<file path="src/rtl/quick_rs232_pkg.sv">
// Shared constants and types for the quick_rs232 receive engine.
package quick_rs232_pkg;

    localparam int PARITY_NONE = 0;
    localparam int PARITY_EVEN = 1;
    localparam int PARITY_ODD  = 2;

    typedef enum logic [2:0] {
        S_IDLE,
        S_START,
        S_DATA,
        S_PARITY,
        S_STOP,
        S_WAIT_IDLE
    } rx_state_e;

    function automatic logic majority3(input logic a, input logic b, input logic c);
        return (a & b) | (a & c) | (b & c);
    endfunction

endpackage

</file>
<file path="src/rtl/quick_rs232_rx_fifo.sv">
// First-word-fall-through FIFO with occupancy count; a pop frees room for a same-cycle push.
module quick_rs232_rx_fifo #(
    parameter  int WIDTH = 8,
    parameter  int DEPTH = 16,
    localparam int AW    = $clog2(DEPTH),
    localparam int CW    = AW + 1
) (
    input  logic             clk_i,
    input  logic             rst_i,
    input  logic             push_i,
    input  logic [WIDTH-1:0] data_i,
    input  logic             pop_i,
    output logic [WIDTH-1:0] data_o,
    output logic             valid_o,
    output logic [CW-1:0]    count_o,
    output logic [CW-1:0]    count_next_o,
    output logic             push_ok_o
);

    logic [WIDTH-1:0] mem_q [DEPTH];
    logic [AW-1:0]    wr_ptr_q;
    logic [AW-1:0]    rd_ptr_q;
    logic [CW-1:0]    count_q;
    logic [CW-1:0]    count_d;
    logic             empty;
    logic             full;
    logic             do_push;
    logic             do_pop;

    assign empty   = (count_q == '0);
    assign full    = (count_q == CW'(DEPTH));
    assign do_pop  = pop_i & ~empty;
    assign do_push = push_i & (~full | do_pop);

    always_comb begin
        count_d = count_q;
        if (do_push && !do_pop) begin
            count_d = count_q + CW'(1);
        end else if (!do_push && do_pop) begin
            count_d = count_q - CW'(1);
        end
    end

    always_ff @(posedge clk_i or posedge rst_i) begin
        if (rst_i) begin
            wr_ptr_q <= '0;
            rd_ptr_q <= '0;
            count_q  <= '0;
        end else begin
            if (do_push) wr_ptr_q <= wr_ptr_q + AW'(1);
            if (do_pop)  rd_ptr_q <= rd_ptr_q + AW'(1);
            count_q <= count_d;
        end
    end

    // Storage carries no reset; the output is forced to zero while empty.
    always_ff @(posedge clk_i) begin
        if (do_push) mem_q[wr_ptr_q] <= data_i;
    end

    assign valid_o      = ~empty;
    assign data_o       = empty ? '0 : mem_q[rd_ptr_q];
    assign count_o      = count_q;
    assign count_next_o = count_d;
    assign push_ok_o    = do_push;

endmodule

</file>
<file path="src/rtl/quick_rs232_rx.sv">
// RS-232 receiver: synchroniser, 3-sample majority bit recovery, frame FSM,
// sticky error flags, FWFT receive FIFO and threshold CTS.
module quick_rs232_rx
    import quick_rs232_pkg::*;
#(
    parameter  int CLK_TICKS_PER_RS232_BIT = 434,
    parameter  int BYTE_LEN                = 8,
    parameter  int PARITY                  = 1,
    parameter  int STOP_BITS               = 1,
    parameter  int FIFO_DEPTH              = 16,
    parameter  int FLOW_CONTROL            = 1,
    parameter  int FLOW_THRESHOLD          = 12,
    localparam int CW                      = $clog2(FIFO_DEPTH) + 1
) (
    input  logic                clk,
    input  logic                rst,
    input  logic                rx,
    output logic                cts,
    input  logic                rx_read,
    output logic [BYTE_LEN-1:0] rx_data,
    output logic                rx_valid,
    output logic [CW-1:0]       rx_count,
    output logic                rx_byte_received,
    output logic                rx_parity_err,
    output logic                rx_frame_err,
    output logic                rx_overrun,
    output logic                rx_err,
    input  logic                rx_err_clear
);

    localparam int TPB = CLK_TICKS_PER_RS232_BIT;
    localparam int H   = TPB / 2;
    localparam int TW  = $clog2(TPB);

    logic                rx_meta_q, rx_s_q, rx_s_prev_q, rd_prev_q;
    rx_state_e           state_q;
    logic [TW-1:0]       tick_q;
    logic [3:0]          bit_cnt_q;
    logic                stop_cnt_q;
    logic [1:0]          samp_q;
    logic [BYTE_LEN-1:0] shift_q;
    logic                par_acc_q, par_bad_q, stop_bad_q;

    logic                tick_end, at_s0, at_s1, at_mid, maj, start_edge, last_stop;
    logic                par_x, par_bit_bad, stop_bad_now;
    logic                frame_end, frame_good, par_set, frm_set, ovr_set;
    logic                pop_req, push_ok;
    logic [CW-1:0]       count_next;

    logic                par_err_q, frm_err_q, ovr_q, byte_rx_q, cts_q;
    logic                par_err_d, frm_err_d, ovr_d, cts_d;

    always_ff @(posedge clk or posedge rst) begin
        if (rst) begin
            rx_meta_q   <= 1'b1;
            rx_s_q      <= 1'b1;
            rx_s_prev_q <= 1'b1;
            rd_prev_q   <= 1'b0;
        end else begin
            rx_meta_q   <= rx;
            rx_s_q      <= rx_meta_q;
            rx_s_prev_q <= rx_s_q;
            rd_prev_q   <= rx_read;
        end
    end

    assign tick_end     = (tick_q == TW'(TPB - 1));
    assign at_s0        = (tick_q == TW'(H - 1));
    assign at_s1        = (tick_q == TW'(H));
    assign at_mid       = (tick_q == TW'(H + 1));
    assign maj          = majority3(samp_q[0], samp_q[1], rx_s_q);
    assign start_edge   = rx_s_prev_q & ~rx_s_q;
    assign last_stop    = (stop_cnt_q == 1'(STOP_BITS - 1));
    assign par_x        = par_acc_q ^ maj;
    assign par_bit_bad  = (PARITY == PARITY_ODD) ? ~par_x : par_x;
    assign stop_bad_now = stop_bad_q | ~maj;

    // Whole frame is judged once, at the majority point of the last stop bit.
    assign frame_end  = (state_q == S_STOP) && at_mid && last_stop;
    assign frame_good = frame_end & ~stop_bad_now & ~par_bad_q;
    assign par_set    = frame_end & par_bad_q;
    assign frm_set    = frame_end & stop_bad_now;
    assign ovr_set    = frame_good & ~push_ok;

    always_ff @(posedge clk or posedge rst) begin
        if (rst) begin
            state_q    <= S_IDLE;
            tick_q     <= '0;
            bit_cnt_q  <= '0;
            stop_cnt_q <= 1'b0;
            samp_q     <= 2'b11;
            shift_q    <= '0;
            par_acc_q  <= 1'b0;
            par_bad_q  <= 1'b0;
            stop_bad_q <= 1'b0;
        end else begin
            if (at_s0) samp_q[0] <= rx_s_q;
            if (at_s1) samp_q[1] <= rx_s_q;
            if (state_q != S_IDLE && state_q != S_WAIT_IDLE) begin
                tick_q <= tick_end ? '0 : tick_q + TW'(1);
            end
            case (state_q)
                S_IDLE: begin
                    if (start_edge) begin
                        state_q <= S_START;
                        tick_q  <= '0;
                    end
                end
                S_START: begin
                    if (at_mid && maj) begin
                        state_q <= S_IDLE;
                    end else if (tick_end) begin
                        state_q   <= S_DATA;
                        bit_cnt_q <= '0;
                        par_acc_q <= 1'b0;
                    end
                end
                S_DATA: begin
                    if (at_mid) begin
                        shift_q   <= {maj, shift_q[BYTE_LEN-1:1]};
                        par_acc_q <= par_acc_q ^ maj;
                    end
                    if (tick_end) begin
                        if (bit_cnt_q == 4'(BYTE_LEN - 1)) begin
                            state_q    <= (PARITY == PARITY_NONE) ? S_STOP : S_PARITY;
                            stop_cnt_q <= 1'b0;
                            stop_bad_q <= 1'b0;
                            par_bad_q  <= 1'b0;
                        end else begin
                            bit_cnt_q <= bit_cnt_q + 4'd1;
                        end
                    end
                end
                S_PARITY: begin
                    if (at_mid)   par_bad_q <= par_bit_bad;
                    if (tick_end) state_q   <= S_STOP;
                end
                S_STOP: begin
                    if (at_mid) begin
                        stop_bad_q <= stop_bad_now;
                        if (last_stop) state_q <= stop_bad_now ? S_WAIT_IDLE : S_IDLE;
                    end else if (tick_end) begin
                        stop_cnt_q <= stop_cnt_q + 1'b1;
                    end
                end
                S_WAIT_IDLE: begin
                    if (rx_s_q) state_q <= S_IDLE;
                end
                default: state_q <= S_IDLE;
            endcase
        end
    end

    assign pop_req = rx_read & ~rd_prev_q;

    quick_rs232_rx_fifo #(
        .WIDTH (BYTE_LEN),
        .DEPTH (FIFO_DEPTH)
    ) u_fifo (
        .clk_i        (clk),
        .rst_i        (rst),
        .push_i       (frame_good),
        .data_i       (shift_q),
        .pop_i        (pop_req),
        .data_o       (rx_data),
        .valid_o      (rx_valid),
        .count_o      (rx_count),
        .count_next_o (count_next),
        .push_ok_o    (push_ok)
    );

    always_comb begin
        par_err_d = par_err_q | par_set;
        frm_err_d = frm_err_q | frm_set;
        ovr_d     = ovr_q | ovr_set;
        if (rx_err_clear) begin
            par_err_d = 1'b0;
            frm_err_d = 1'b0;
            ovr_d     = 1'b0;
        end
        cts_d = (FLOW_CONTROL == 0) ? 1'b1 : (count_next < CW'(FLOW_THRESHOLD));
    end

    always_ff @(posedge clk or posedge rst) begin
        if (rst) begin
            par_err_q <= 1'b0;
            frm_err_q <= 1'b0;
            ovr_q     <= 1'b0;
            byte_rx_q <= 1'b0;
            cts_q     <= 1'b0;
        end else begin
            par_err_q <= par_err_d;
            frm_err_q <= frm_err_d;
            ovr_q     <= ovr_d;
            byte_rx_q <= push_ok;
            cts_q     <= cts_d;
        end
    end

    assign rx_parity_err    = par_err_q;
    assign rx_frame_err     = frm_err_q;
    assign rx_overrun       = ovr_q;
    assign rx_err           = par_err_q | frm_err_q | ovr_q;
    assign rx_byte_received = byte_rx_q;
    assign cts              = cts_q;

endmodule
</file>
<file path="config.mk">
export PLATFORM = asap7
export DESIGN_NAME = quick_rs232_rx
export DESIGN_NICKNAME = d
export VERILOG_FILES = /design/src/rtl/quick_rs232_pkg.sv /design/src/rtl/quick_rs232_rx_fifo.sv /design/src/rtl/quick_rs232_rx.sv
export SDC_FILE = /design/constraint.sdc
export NUM_CORES = 1
export LEC_CHECK = 0
export ABC_AREA = 0
export BUFFER_PORTS_ARGS = -buffer_cell BUFx4_ASAP7_75t_R
export CAP_MARGIN = 30
export CELL_PAD_IN_SITES_DETAIL_PLACEMENT = 0
export CELL_PAD_IN_SITES_GLOBAL_PLACEMENT = 1
export CORE_MARGIN = 2.5
export CORE_UTILIZATION = 46
export CORNER = TC
export CTS_BUF_LIST = BUFx16f_ASAP7_75t_R
export DETAILED_ROUTE_END_ITERATION = 8
export HOLD_SLACK_MARGIN = 3.0
export PLACE_DENSITY_LB_ADDON = 0.1
export SYNTH_ARGS = -nofsm -noshare
export SYNTH_HDL_FRONTEND = slang
export SYNTH_SLANG_ARGS = --single-unit
</file>
<file path="constraint.sdc">
# times in ps, capacitances in fF
create_clock -name clk -period 285 [get_ports clk]
set_input_delay 0 -clock clk [delete_from_list [all_inputs] [get_ports clk]]
set_output_delay 0 -clock clk [all_outputs]
set_load 1 [all_outputs]
</file>
==> results of run 1 <==
==> repair_timing <==
action,CTS,global route
setup buffers,25,4
pin swaps,83,14
resized for setup,100,27
endpoints found under the hold margin,31,0
endpoints found under the setup margin,169,178
cloned,11,0
hold buffers,16,0
==> synthesized netlist by cell type, types with 2 or more instances <==
cell | instances | area (sq um)
AND3x1 | 45 | 3.94
BUFx3 | 14 | 1.22
DFFHQNx1 | 128 | 37.3
AOI21x1 | 80 | 9.33
AO21x1 | 16 | 1.40
OR2x2 | 6 | 0.525
BUFx6f | 9 | 1.31
AND4x1 | 3 | 0.306
INVx1 | 103 | 4.51
AND2x4 | 2 | 0.292
AND5x1 | 3 | 0.350
NAND2x2 | 8 | 1.17
OR3x1 | 51 | 4.46
OA31x2 | 3 | 0.656
OA21x2 | 86 | 8.78
OR5x1 | 3 | 0.350
AND2x2 | 84 | 7.35
OA211x2 | 64 | 7.46
BUFx2 | 40 | 2.92
DFFASRHQNx1 | 52 | 19.7
XNOR2x2 | 12 | 1.92
INVx2 | 2 | 0.117
MAJx2 | 2 | 0.262
NOR3x1 | 3 | 0.481
NOR2x1 | 15 | 1.31
NAND2x1 | 144 | 12.6
AND3x4 | 5 | 1.02
OR4x1 | 14 | 1.43
OAI21x1 | 8 | 0.933
BUFx12f | 4 | 1.05
AND5x2 | 2 | 0.583
==> layer usage <==
metal  track usage  up-vias  wire (microns)  part of all wire
M1               -     3753               -                 -
M2           0.168     5431            1250              0.42
M3           0.152      320            1530              0.51
M4          0.0180       28             183             0.061
M5          0.0143        0              37             0.012
M6               0        0               0                 0
M7               0        -               0                 0
==> registers in the layout, indices dropped and copies added, names as in the netlist <==
name	count
shift_q	8
u_fifo.mem_q	128
rx_overrun	1
par_bad_q	1
bit_cnt_q	4
stop_bad_q	1
u_fifo.count_o	5
rx_s_q	1
stop_cnt_q	1
u_fifo.rd_ptr_q	4
rd_prev_q	1
tick_q	9
rx_meta_q	1
rx_frame_err	1
rx_byte_received	1
rx_parity_err	1
rx_s_prev_q	1
state_q	3
par_acc_q	1
u_fifo.wr_ptr_q	4
samp_q	2
cts	1
==> path summary, 6_finish.rpt <==
| kind | endpoint | slack, ps | cells past startpoint |
|---|---|---|---|
| setup / recovery | rx_data[0] | -53 | 8 |
| hold / removal | rx_meta_q | 13 | 5 |
| setup reg to reg | cts | -30 | 6 |
| hold reg to reg | rx_s_q | 47 | 1 |
| max in group asynchronous | par_acc_q | 178 | 6 |
| min in group asynchronous | rx_parity_err | 20 | 5 |
==> area by class of cell <==
cell class                 count  area (sq um)
sequential                   180          57.0
fill                        1520           120
multi-input combinational    670          75.8
clock buffer                  20          6.42
tie                           52          2.27
inverter                     108          4.96
clock inverter                12          1.27
timing repair buffer         191          20.9
tap                          126          3.67
==> stage by stage <==
stage	setup TNS, ps	total power [W]	cell area (sq um)	utilization	worst slack [ps]
2_1_floorplan	-2706	0.00165	143	-	-33.0
3_3_place_gp	-3102	0.00197	153	0.523	-35.4
3_5_place_dp	-3462	0.00197	153	0.523	-39.1
4_1_cts	-2982	0.00287	170	0.583	-57.1
5_1_grt	-4564	0.00296	172	0.590	-62.9
6_report	-3145	0.00287	172	0.590	-53.3
==> worst reg2reg max path: stages (launching register included) <==
cell,delay (ps)
DFFASRHQNx1,64
BUFx3,27
OR5x1,53
OR5x1,56
OR4x1,46
AOI21x1,19
OA31x2,29
==> power groups by stage <==
stage                     combinational (W)  clock (W)  sequential (W)
final                               0.00124   0.000836        0.000788
after global routing                0.00130   0.000868        0.000790
after CTS                           0.00124   0.000844        0.000789
after detailed placement            0.00116          0        0.000811
after global placement              0.00116          0        0.000810
after floorplan                    0.000832          0        0.000815
==> layout by cell type, fill, tap and decap left out, drive strengths merged, types with 8 or more instances in the layout <==
cell	Yosys	routed
BUF	67	211
NAND2	152	152
DFFHQN	128	128
INV	108	119
OA21	86	87
AND2	86	86
AOI21	80	80
OA211	64	64
DFFASRHQN	52	52
TIEHI	1	52
OR3	51	51
AND3	51	51
AO21	16	16
NOR2	15	15
OR4	14	14
XNOR2	13	13
OAI21	8	8
==> cell families (layout without fill, tap and decap cells) <==
group / count (synthesis) / in the layout / share of synthesized area
buf+inv: 175 / 331 / 0.0832
flops: 180 / 180 / 0.417
fa+ha+maj: 2 / 2 / 0.00192
simple gates: 392 / 393 / 0.269
other cells: 1 / 52 / 0.000320
compound gates: 261 / 262 / 0.213
xor+xnor: 13 / 13 / 0.0153
==> reports/metrics.yaml, run 1 <==
pwr:
  netSwitchingFraction: 0.329
  p_leak_nw: 191
  share_seq_of_total_power: 0.275
  total_power_divided_by_cell_area_mw_per_mm2: 16600
  power.ir.vdd_worst_v: 0.00734
  p_int_w: 0.00193
  p_comb_frac: 0.434
  p_clk_frac: 0.292
  p_switching_w: 0.000943
sta:
  finalSetupViolations: 172
  fin_skew_ps: 7.69
  layout_worst_path_cycle_share: 1.19
  max_slew.worst_pin.slew_ps: 123
  maxSlewViolCount: 0
  period_minus_slack_ps: 338
  final_hold_violating_endpoints: 0
  final.setup.worst_slack_ps: -53.3
  max-slew-margin-rel: 0.615
  fin_worst_hold_slack_ps: 13.3
  grt_setup_unrepaired: "true"
  fmax_mhz: 2960
synthesis:
  synth_cell_type_count: 44
  ys.warnings.count: 1
  post_synthesis_async_set_or_reset_flop_share: 0.289
  ys_seq_area_frac: 0.417
  netlist_area_sq_um: 137
  postSynthRegisterBits: 180
  syn_inst: 1024
  synthFlopType: "DFFHQNx1"
  mapped_avg_cell_area_sq_um: 0.134
detailed_routing:
  vias: 9532
  detail_route.vias_per_cell: 7.01
  wl_per_cell_microns: 2.20
  drt_first_pass_iters: 4
  drt_iter0_markers: 146
  finalWirelength_mm: 3.00
  detail-route-antenna-nets: 0
  drc: 0
placement:
  port_buffers: 24
  dp_hpwl_mm: 1.99
  gp_congestion: 0.537
  dp.cells: 1273
run_status:
  run_status: "finished, violations left"
  failed_checks: "negative setup slack"
floorplan:
  dieArea_sq_um: 495
  die_width_microns: 22.2
  rows: 63
  initial_core_util: 0.469
  io_pins: 25
  total_core_area_sq_um: 292
  fp.dieH_microns: 22.2
clock_network:
  cts.sinks: 180
  cts-buffers-inserted: 17
  h_tree_levels: 4
  cts.clk_slew.worst_paths_ps: 13
  clock_tree_from_tritoncts: "built"
  ctsRootBufferMaster: "BUFx16f"
  worstSkewPairLatency_ps: 64
  clock_path_buffers: 2
worst_setup_path:
  critical_path.slowest_cell: "DFFASRHQNx1"
  timing.setup.critical_path_class: "flip-flop to primary output"
  worst_reg2reg_startpoint: "tick_q[7]"
  slowest_delay_ps: 58
  critPathLaunch: "u_fifo.rd_ptr_q[1]"
  worst_setup_path_end_kind: "primary output"
  critical_path_buf_inv_count: 3
  cp.arrival_ps: 338
  worstPathMaxFanout: 27
  crit_path_start_kind: "flip-flop"
  required_time_of_the_critical_path_ps: 285
  timing.critical_path.cells: "BUFx6f -> BUFx12f -> NAND2x1 -> OA211x2 -> OR3x1 -> AND3x1 -> OA21x2 -> BUFx4"
  timing.critical_path.max_delay_family: "buffers and inverters"
global_routing:
  grt-ovfl-total: 0
  grt_pass1_vias: 8643
  grt_pass1_wl_mm: 4.66
  track_usage: 0.0732
  grt_max_degree: 28
worst_hold_path:
  worst_hold_startpoint: "rx"
  min-delay-path-class: "input port to flip-flop"
flow_run:
  max-cap-violations: 0
final_layout:
  nNetsFinal: 1225
  area.growth.synth_to_final_pct: 25.9
  post_layout_nonfiller_instances: 1359
  fraction_of_final_layout_cells_sized_beyond_drive_strength_1: 0.468
  antenna-diode-count: 0
Note: power is estimated with default switching activity, not from simulation.
==> inputs of run 2 (changes only) <==
--- a/config.mk
+++ b/config.mk
@@ -11,7 +11,7 @@
 export CELL_PAD_IN_SITES_DETAIL_PLACEMENT = 0
 export CELL_PAD_IN_SITES_GLOBAL_PLACEMENT = 1
 export CORE_MARGIN = 2.5
-export CORE_UTILIZATION = 46
+export CORE_UTILIZATION = 45
 export CORNER = TC
 export CTS_BUF_LIST = BUFx16f_ASAP7_75t_R
 export DETAILED_ROUTE_END_ITERATION = 8
==> reports/metrics.yaml, run 2 (same netlist as run 1, synthesis figures left out) <==
run_status:
  run_status: "finished, violations left"  # unchanged
  failed_checks: "negative setup slack"  # unchanged
detailed_routing:
  detail-route-antenna-nets: 0  # unchanged
  drc: 0  # unchanged
  finalWirelength_mm: 3.16  # was 3.00 mm
  wl_per_cell_microns: 2.30  # was 2.20 microns
  drt_iter0_markers: 182  # was 146
  vias: 9811  # was 9532
  wl_m4_microns: 228  # was 183 microns
  routed.top_layer: "M5"  # unchanged
  detail_route.vias_per_cell: 7.14  # was 7.01
  drt-m2-wl_mm: 1.35  # was 1.25 mm
  route.m3.wl_mm: 1.55  # was 1.53 mm
  drt_first_pass_iters: 3  # was 4
placement:
  placement.cell_area_sq_um: 153  # about the same
  dp.cells: 1272  # was 1273
  placement.setup.worst_slack_ps: -27.3  # was -39.1 ps
  port_buffers: 24  # unchanged
  gp_congestion: 0.542  # was 0.537
  dp_hpwl_mm: 2.01  # was 1.99 mm
worst_setup_path:
  worst_reg2reg_startpoint: "tick_q[0]"  # was tick_q[7]
  timing.critical_path.max_delay_family: "buffers and inverters"  # unchanged
  cp.arrival_ps: 340  # was 338 ps
  slowest_delay_ps: 67  # was 58 ps
  critPathMostFrequentCell: "BUFx6f"
  worstPathMaxFanout: 8  # was 27
  worst_setup_path_end_kind: "primary output"  # unchanged
  required_time_of_the_critical_path_ps: 285  # about the same
  critical_path_buf_inv_count: 3  # unchanged
  crit_path_start_kind: "flip-flop"  # unchanged
  timing.setup.critical_path_class: "flip-flop to primary output"  # unchanged
  timing.critical_path.cells: "BUFx6f -> BUFx12f -> NAND2x1 -> OA211x2 -> OR3x1 -> AND3x1 -> OA21x2 -> BUFx6f"  # was BUFx6f -> BUFx12f -> NAND2x1 -> OA211x2 -> OR3x1 -> AND3x1 -> OA21x2 -> BUFx4
  critPathLaunch: "u_fifo.rd_ptr_q[1]"  # unchanged
  critical_path.slowest_cell: "DFFASRHQNx1"  # unchanged
final_layout:
  layout.filler_cells: 1538  # was 1520
  final_design_area_excluding_fillers_sq_um: 174  # was 172 sq um
  largest_register_ff_count: 128  # unchanged
  biggest_regs: "u_fifo.mem_q: 128 flops, tick_q: 9 flops, shift_q: 8 flops"  # unchanged
  post_layout_nonfiller_instances: 1374  # was 1359
  final_cell_mix: "NAND2x1 (128), DFFHQNx1 (128), BUFx3 (102)"  # was DFFHQNx1 (128), BUFx3 (106), NAND2x1 (101)
  largest_register: "u_fifo.mem_q"  # unchanged
  nNetsFinal: 1240  # was 1225
  fraction_of_final_layout_cells_sized_beyond_drive_strength_1: 0.449  # was 0.468
  area.growth.synth_to_final_pct: 27.1  # was 25.9%
  utilization: 0.588  # was 0.590
  antenna-diode-count: 0  # unchanged
floorplan:
  initial_core_util: 0.463  # was 0.469
  total_core_area_sq_um: 296  # was 292 sq um
  fp.dieH_microns: 22.4  # was 22.2 microns
  io_pins: 25  # unchanged
  die_width_microns: 22.4  # was 22.2 microns
  rows: 63  # unchanged
  dieArea_sq_um: 503  # was 495 sq um
clock_network:
  cts.clk_slew.worst_paths_ps: 13  # about the same
  h_tree_levels: 4  # unchanged
  clock_tree_from_tritoncts: "built"  # unchanged
  cts-buffers-inserted: 17  # unchanged
  ctsRootBufferMaster: "BUFx16f"  # unchanged
  cts.sinks: 180  # unchanged
  worstSkewPairLatency_ps: 64  # about the same
  clock_path_buffers: 2  # unchanged
sta:
  period_minus_slack_ps: 340  # was 338 ps
  fin_skew_ps: 7.85  # was 7.69 ps
  layout_worst_path_cycle_share: 1.19  # about the same
  max-slew-margin-rel: 0.640  # was 0.615
  finalSetupViolations: 159  # was 172
  max_slew.worst_pin.slew_ps: 115  # was 123 ps
  fmax_mhz: 2940  # was 2960 MHz
  final.setup.worst_slack_ps: -54.8  # was -53.3 ps
  final_hold_violating_endpoints: 0  # unchanged
  grt_setup_unrepaired: "true"  # unchanged
  maxSlewViolCount: 0  # unchanged
worst_hold_path:
  min-delay-path-class: "input port to flip-flop"  # unchanged
  worst_hold_startpoint: "rx"  # unchanged
flow_run:
  max-cap-violations: 0  # unchanged
global_routing:
  grt_max_degree: 33  # was 28
  grt_pass1_wl_mm: 4.83  # was 4.66 mm
  track_usage: 0.0751  # was 0.0732
  grt_pass1_vias: 8654  # was 8643
  grt-ovfl-total: 0  # unchanged
pwr:
  total_power_divided_by_cell_area_mw_per_mm2: 17200  # was 16600 mW/mm^2
  power.ir.vdd_worst_v: 0.00674  # was 0.00734 V
  p_leak_nw: 195  # was 191 nW
==> run 2: per-layer routing <==
metal  vias up  global-route usage
M2        5607               0.182
M5           0              0.0116
M4          28              0.0197
M6           0                   0
M7           -                   0
M3         397               0.150
M1        3779                   -
==> run 2: layout make-up <==
type	instances	area (sq um)	share of cell area
multi-input cells	669	74.6	0.429
flip-flops and latches	180	57.0	0.328
repair buffers	207	24.2	0.139
clock buffers	18	5.77	0.0332
inverters	108	4.94	0.0284
well taps	126	3.67	0.0211
tie cells	52	2.27	0.0131
clock inverters	14	1.44	0.00830
==> run 2: final timing paths <==
| kind | end | slack [ps] | depth (start not counted) |
|---|---|---|---|
| max | rx_data[4] | -55 | 8 |
| min | rx_meta_q | 14 | 5 |
| max reg2reg | state_q[0] | -27 | 7 |
| min reg2reg | rx_s_q | 48 | 1 |
| max in group asynchronous | tick_q[8] | 173 | 7 |
| min in group asynchronous | par_acc_q | 25 | 6 |
==> run 2: per-stage QoR <==
step                      hold WS (ps)  power (W)  setup TNS [ps]
after floorplan                  -10.4    0.00165           -2706
after global placement            12.7    0.00198           -1191
after detailed placement          12.7    0.00198           -1299
after CTS                         6.48    0.00293           -2516
after global routing              12.1    0.00307           -3767
final                             13.5    0.00299           -2798
==> run 2: repair_timing <==
item | CTS | global route
hold buffers | 18 | 0
cloned | 17 | 2
setup buffers | 18 | 16
hold endpoints to repair | 30 | 0
pin swaps | 59 | 45
gates resized for setup | 111 | 52
setup endpoints to repair | 158 | 169
==> run 2: report_power, final <==
| group | leakage (nW) | total (W) | switching, W | internal, W |
|---|---|---|---|---|
| Combinational | 148 | 0.00141 | 0.000629 | 0.000779 |
| Sequential | 35.9 | 0.000788 | 0.0000315 | 0.000756 |
| Clock | 10.7 | 0.000792 | 0.000337 | 0.000455 |
| Total | 195 | 0.00299 | 0.000997 | 0.00199 |
==> run 2: worst reg2reg max path, stage by stage, from the launching register on <==
cell,delay (ps)
DFFASRHQNx1,75
INVx4,12
OR5x1,53
BUFx3,26
OA21x2,27
OR4x1,51
NOR2x1,22
OA21x2,25
==> inputs of run 3 (changes only) <==
--- a/config.mk
+++ b/config.mk
@@ -19,4 +19,6 @@
 export PLACE_DENSITY_LB_ADDON = 0.1
 export SYNTH_ARGS = -nofsm -noshare
 export SYNTH_HDL_FRONTEND = slang
+export SYNTH_HIERARCHICAL = 1
+export SYNTH_MINIMUM_KEEP_SIZE = 0
 export SYNTH_SLANG_ARGS = --single-unit
==> reports/metrics.yaml, run 3 <==
run_status:
  run_status: "finished, violations left"  # unchanged
  failed_checks: "negative setup slack"  # unchanged
synthesis:
  synthTopCellsByCount: "AO21x1 (143), DFFHQNx1 (128), INVx1 (108), NAND2x1 (106), NOR2x1 (91)"  # was NAND2x1 (144), DFFHQNx1 (128), INVx1 (103), OA21x2 (86), AND2x2 (84)
  synth_cell_type_count: 44  # unchanged
  ys.warnings.count: 33  # was 1
  ys_seq_area_frac: 0.438  # was 0.417
  yosysTopAreaCellShare: 0.287  # was 0.273
  ys_top_cells_by_area: "DFFHQNx1 (29%), DFFASRHQNx1 (15%), AO21x1 (9.6%), NAND2x1 (7.1%), NOR2x1 (6.1%)"  # was DFFHQNx1 (27%), DFFASRHQNx1 (14%), NAND2x1 (9.2%), AOI21x1 (6.8%), OA21x2 (6.4%)
  post_synthesis_async_set_or_reset_flop_share: 0.289  # unchanged
  synth.most_common_cell: "AO21x1"  # was NAND2x1
  netlist.top_cell.by_area: "DFFHQNx1"  # unchanged
  synthFlopType: "DFFHQNx1"  # unchanged
  mapped_avg_cell_area_sq_um: 0.131  # was 0.134 sq um
  postSynthRegisterBits: 180  # unchanged
  syn_inst: 998  # was 1024
  netlist_area_sq_um: 130  # was 137 sq um
pwr:
  power.ir.vdd_worst_v: 0.00742  # was 0.00674 V
  total_power_divided_by_cell_area_mw_per_mm2: 16900  # was 17200 mW/mm^2
  p_total_w: 0.00271  # was 0.00299 W
  p_leak_nw: 161  # was 195 nW
worst_setup_path:
  slowest_delay_ps: 67  # about the same
  timing.setup.critical_path_class: "flip-flop to flip-flop"  # was flip-flop to primary output
  timing.critical_path.cells: "INVx3 -> OR4x1 -> NOR3x2 -> AND5x2 -> AND3x4 -> BUFx6f -> BUFx6f -> AND2x6 -> NOR2x1 -> AO21x1"  # was BUFx6f -> BUFx12f -> NAND2x1 -> OA211x2 -> OR3x1 -> AND3x1 -> OA21x2 -> BUFx6f
  worst_setup_path_end_kind: "flip-flop"  # was primary output
  worstPathMaxFanout: 8  # unchanged
  cp.arrival_ps: 408  # was 340 ps
  critical_path.slowest_cell: "DFFASRHQNx1"  # unchanged
  crit_path_start_kind: "flip-flop"  # unchanged
  critical_path_buf_inv_count: 3  # unchanged
  timing.critical_path.max_delay_family: "simple AND/OR/NAND/NOR gates"  # was buffers and inverters
  critPathMostFrequentCell: "BUFx6f"  # unchanged
  flop2flop_setup_slack_ps: -69  # was -27 ps
  required_time_of_the_critical_path_ps: 339  # was 285 ps
floorplan:
  initial_core_util: 0.459  # was 0.463
  rows: 62  # was 63
  total_core_area_sq_um: 284  # was 296 sq um
  dieArea_sq_um: 485  # was 503 sq um
  die_width_microns: 22.0  # was 22.4 microns
  io_pins: 25  # unchanged
  fp.dieH_microns: 22.0  # was 22.4 microns
placement:
  gp_congestion: 0.536  # was 0.542
  port_buffers: 24  # unchanged
  placement.cell_area_sq_um: 144  # was 153 sq um
  dp.cells: 1237  # was 1272
  dp_hpwl_mm: 1.89  # was 2.01 mm
global_routing:
  grt_pass1_vias: 8065  # was 8654
  grt-ovfl-total: 0  # unchanged
  grt_max_degree: 44  # was 33
  track_usage: 0.0690  # was 0.0751
  grt_pass1_wl_mm: 4.27  # was 4.83 mm
detailed_routing:
  drt_iter0_markers: 267  # was 182
  drt_first_pass_iters: 4  # was 3
  vias: 9264  # was 9811
  routed.top_layer: "M5"  # unchanged
  detail-route-antenna-nets: 0  # unchanged
  detail_route.vias_per_cell: 6.98  # was 7.14
  drt-m2-wl_mm: 1.26  # was 1.35 mm
  wl_m4_microns: 213  # was 228 microns
  wl_per_cell_microns: 2.20  # was 2.30 microns
  drc: 0  # unchanged
  route.m3.wl_mm: 1.42  # was 1.55 mm
  finalWirelength_mm: 2.92  # was 3.16 mm
final_layout:
  layout.filler_cells: 1521  # was 1538
  final_cell_mix: "AO21x1 (142), DFFHQNx1 (128), INVx1 (108)"  # was NAND2x1 (128), DFFHQNx1 (128), BUFx3 (102)
  fraction_of_final_layout_cells_sized_beyond_drive_strength_1: 0.352  # was 0.449
  antenna-diode-count: 0  # unchanged
  register_area_sq_um: 57.0  # unchanged
  final_design_area_excluding_fillers_sq_um: 160  # was 174 sq um
  biggest_regs: "u_fifo/mem_q: 128 flops, tick_q: 9 flops, shift_q: 8 flops"  # was u_fifo.mem_q: 128 flops, tick_q: 9 flops, shift_q: 8 flops
  post_layout_nonfiller_instances: 1328  # was 1374
  largest_register: "u_fifo/mem_q"  # was u_fifo.mem_q
  nNetsFinal: 1196  # was 1240
  layout_commonest_cell: "AO21x1"
  area.growth.synth_to_final_pct: 22.8  # was 27.1%
  combined_area_of_the_multi_input_logic_cells_sq_um: 66.0  # was 74.6 sq um
  utilization: 0.564  # was 0.588
  largest_register_ff_count: 128  # unchanged
sta:
  max-slew-margin-rel: 0.538  # was 0.640
  final.setup.worst_slack_ps: -68.9  # was -54.8 ps
  fin_skew_ps: 8.46  # was 7.85 ps
  max_slew.worst_pin.slew_ps: 148  # was 115 ps
  grt_setup_unrepaired: "true"  # unchanged
  maxSlewViolCount: 0  # unchanged
  final_hold_violating_endpoints: 0  # unchanged
  fin_worst_hold_slack_ps: 12.8  # was 13.5 ps
  layout_worst_path_cycle_share: 1.24  # was 1.19
  finalSetupViolations: 161  # was 159
  period_minus_slack_ps: 354  # was 340 ps
  fmax_mhz: 2830  # was 2940 MHz
clock_network:
  cts.clk_slew.worst_paths_ps: 14  # was 13 ps
  cts-buffers-inserted: 17  # unchanged
  ctsRootBufferMaster: "BUFx16f"  # unchanged
  worstSkewPairLatency_ps: 65  # was 64 ps
  clock_path_buffers: 2  # unchanged
  cts.sinks: 180  # unchanged
  h_tree_levels: 4  # unchanged
  clock_tree_from_tritoncts: "built"  # unchanged
flow_run:
  max-cap-violations: 0  # unchanged
worst_hold_path:
  min-delay-path-class: "input port to flip-flop"  # unchanged
==> run 3: cell count changes after synthesis, sizes merged, moves of 5 or more <==
| cell | previous run | this run |
|---|---|---|
| AOI211 | 0 | 5 |
| OR3 | 51 | 22 |
| AND4 | 4 | 13 |
| OA21 | 86 | 60 |
| AND3 | 51 | 43 |
| AO22 | 1 | 9 |
| OA211 | 64 | 53 |
| AO21 | 16 | 143 |
| AND2 | 86 | 20 |
| NOR2 | 15 | 92 |
| AOI21 | 80 | 8 |
| NAND2 | 152 | 108 |
==> run 3: final timing paths <==
| kind | start | end | cells after the start |
|---|---|---|---|
| setup / recovery | tick_q[0] | u_fifo/mem_q[8][5] | 10 |
| hold / removal | rx_read | rd_prev_q | 5 |
| setup reg to reg | tick_q[0] | u_fifo/mem_q[8][5] | 10 |
| hold reg to reg | rx_meta_q | rx_s_q | 1 |
| max in group asynchronous | rst | shift_q[7] | 6 |
| min in group asynchronous | rst | rx_byte_received | 5 |
==> run 3: per-stage QoR <==
stage          worst slack (ps)  TNS [ps]
6_report                  -68.9     -8287
5_1_grt                   -75.5     -9568
4_1_cts                   -63.2     -7466
3_5_place_dp              -59.2     -6469
3_3_place_gp              -58.8     -6438
2_1_floorplan              -104    -10784
==> run 3: power breakdown <==
part	total, W	switching [W]	leakage (nW)	internal, W
sequential	0.000795	0.0000338	35.7	0.000761
combinational	0.00114	0.000531	115	0.000609
clock	0.000776	0.000310	10.4	0.000466
total	0.00271	0.000874	161	0.00184
==> run 3: layout make-up <==
type	instances	area share
Multi-Input combinational cell	645	0.413
Sequential cell	180	0.356
Timing Repair Buffer	184	0.120
Clock buffer	19	0.0381
Inverter	111	0.0314
Tap cell	124	0.0226
Tie cell	52	0.0142
Clock inverter	13	0.00483
==> run 3: worst min-delay path, delay by kind of cell <==
kind                   cells  cell delay [ps]
buffers and inverters      5               91
==> run 3: cells by family after synthesis <==
logic type	share of synthesized area
flops	0.438
other cells	0.000672
simple gates	0.229
compound gates	0.233
buf+inv	0.0797
xor+xnor	0.0198
==> run 3: what timing repair did <==
action,in CTS,in global routing
hold endpoints to repair,29,0
endpoints found under the setup margin,163,168
cloned,7,9
setup buffers,12,18
pin swaps,26,30
resized for setup,43,46
hold buffers,16,0
==> run 3: per-layer routing <==
| metal | track usage | vias to the layer above |
|---|---|---|
| M7 | 0 | - |
| M6 | 0 | 0 |
| M5 | 0.0111 | 0 |
| M4 | 0.0205 | 28 |
| M3 | 0.134 | 351 |
| M2 | 0.170 | 5201 |
| M1 | - | 3684 |
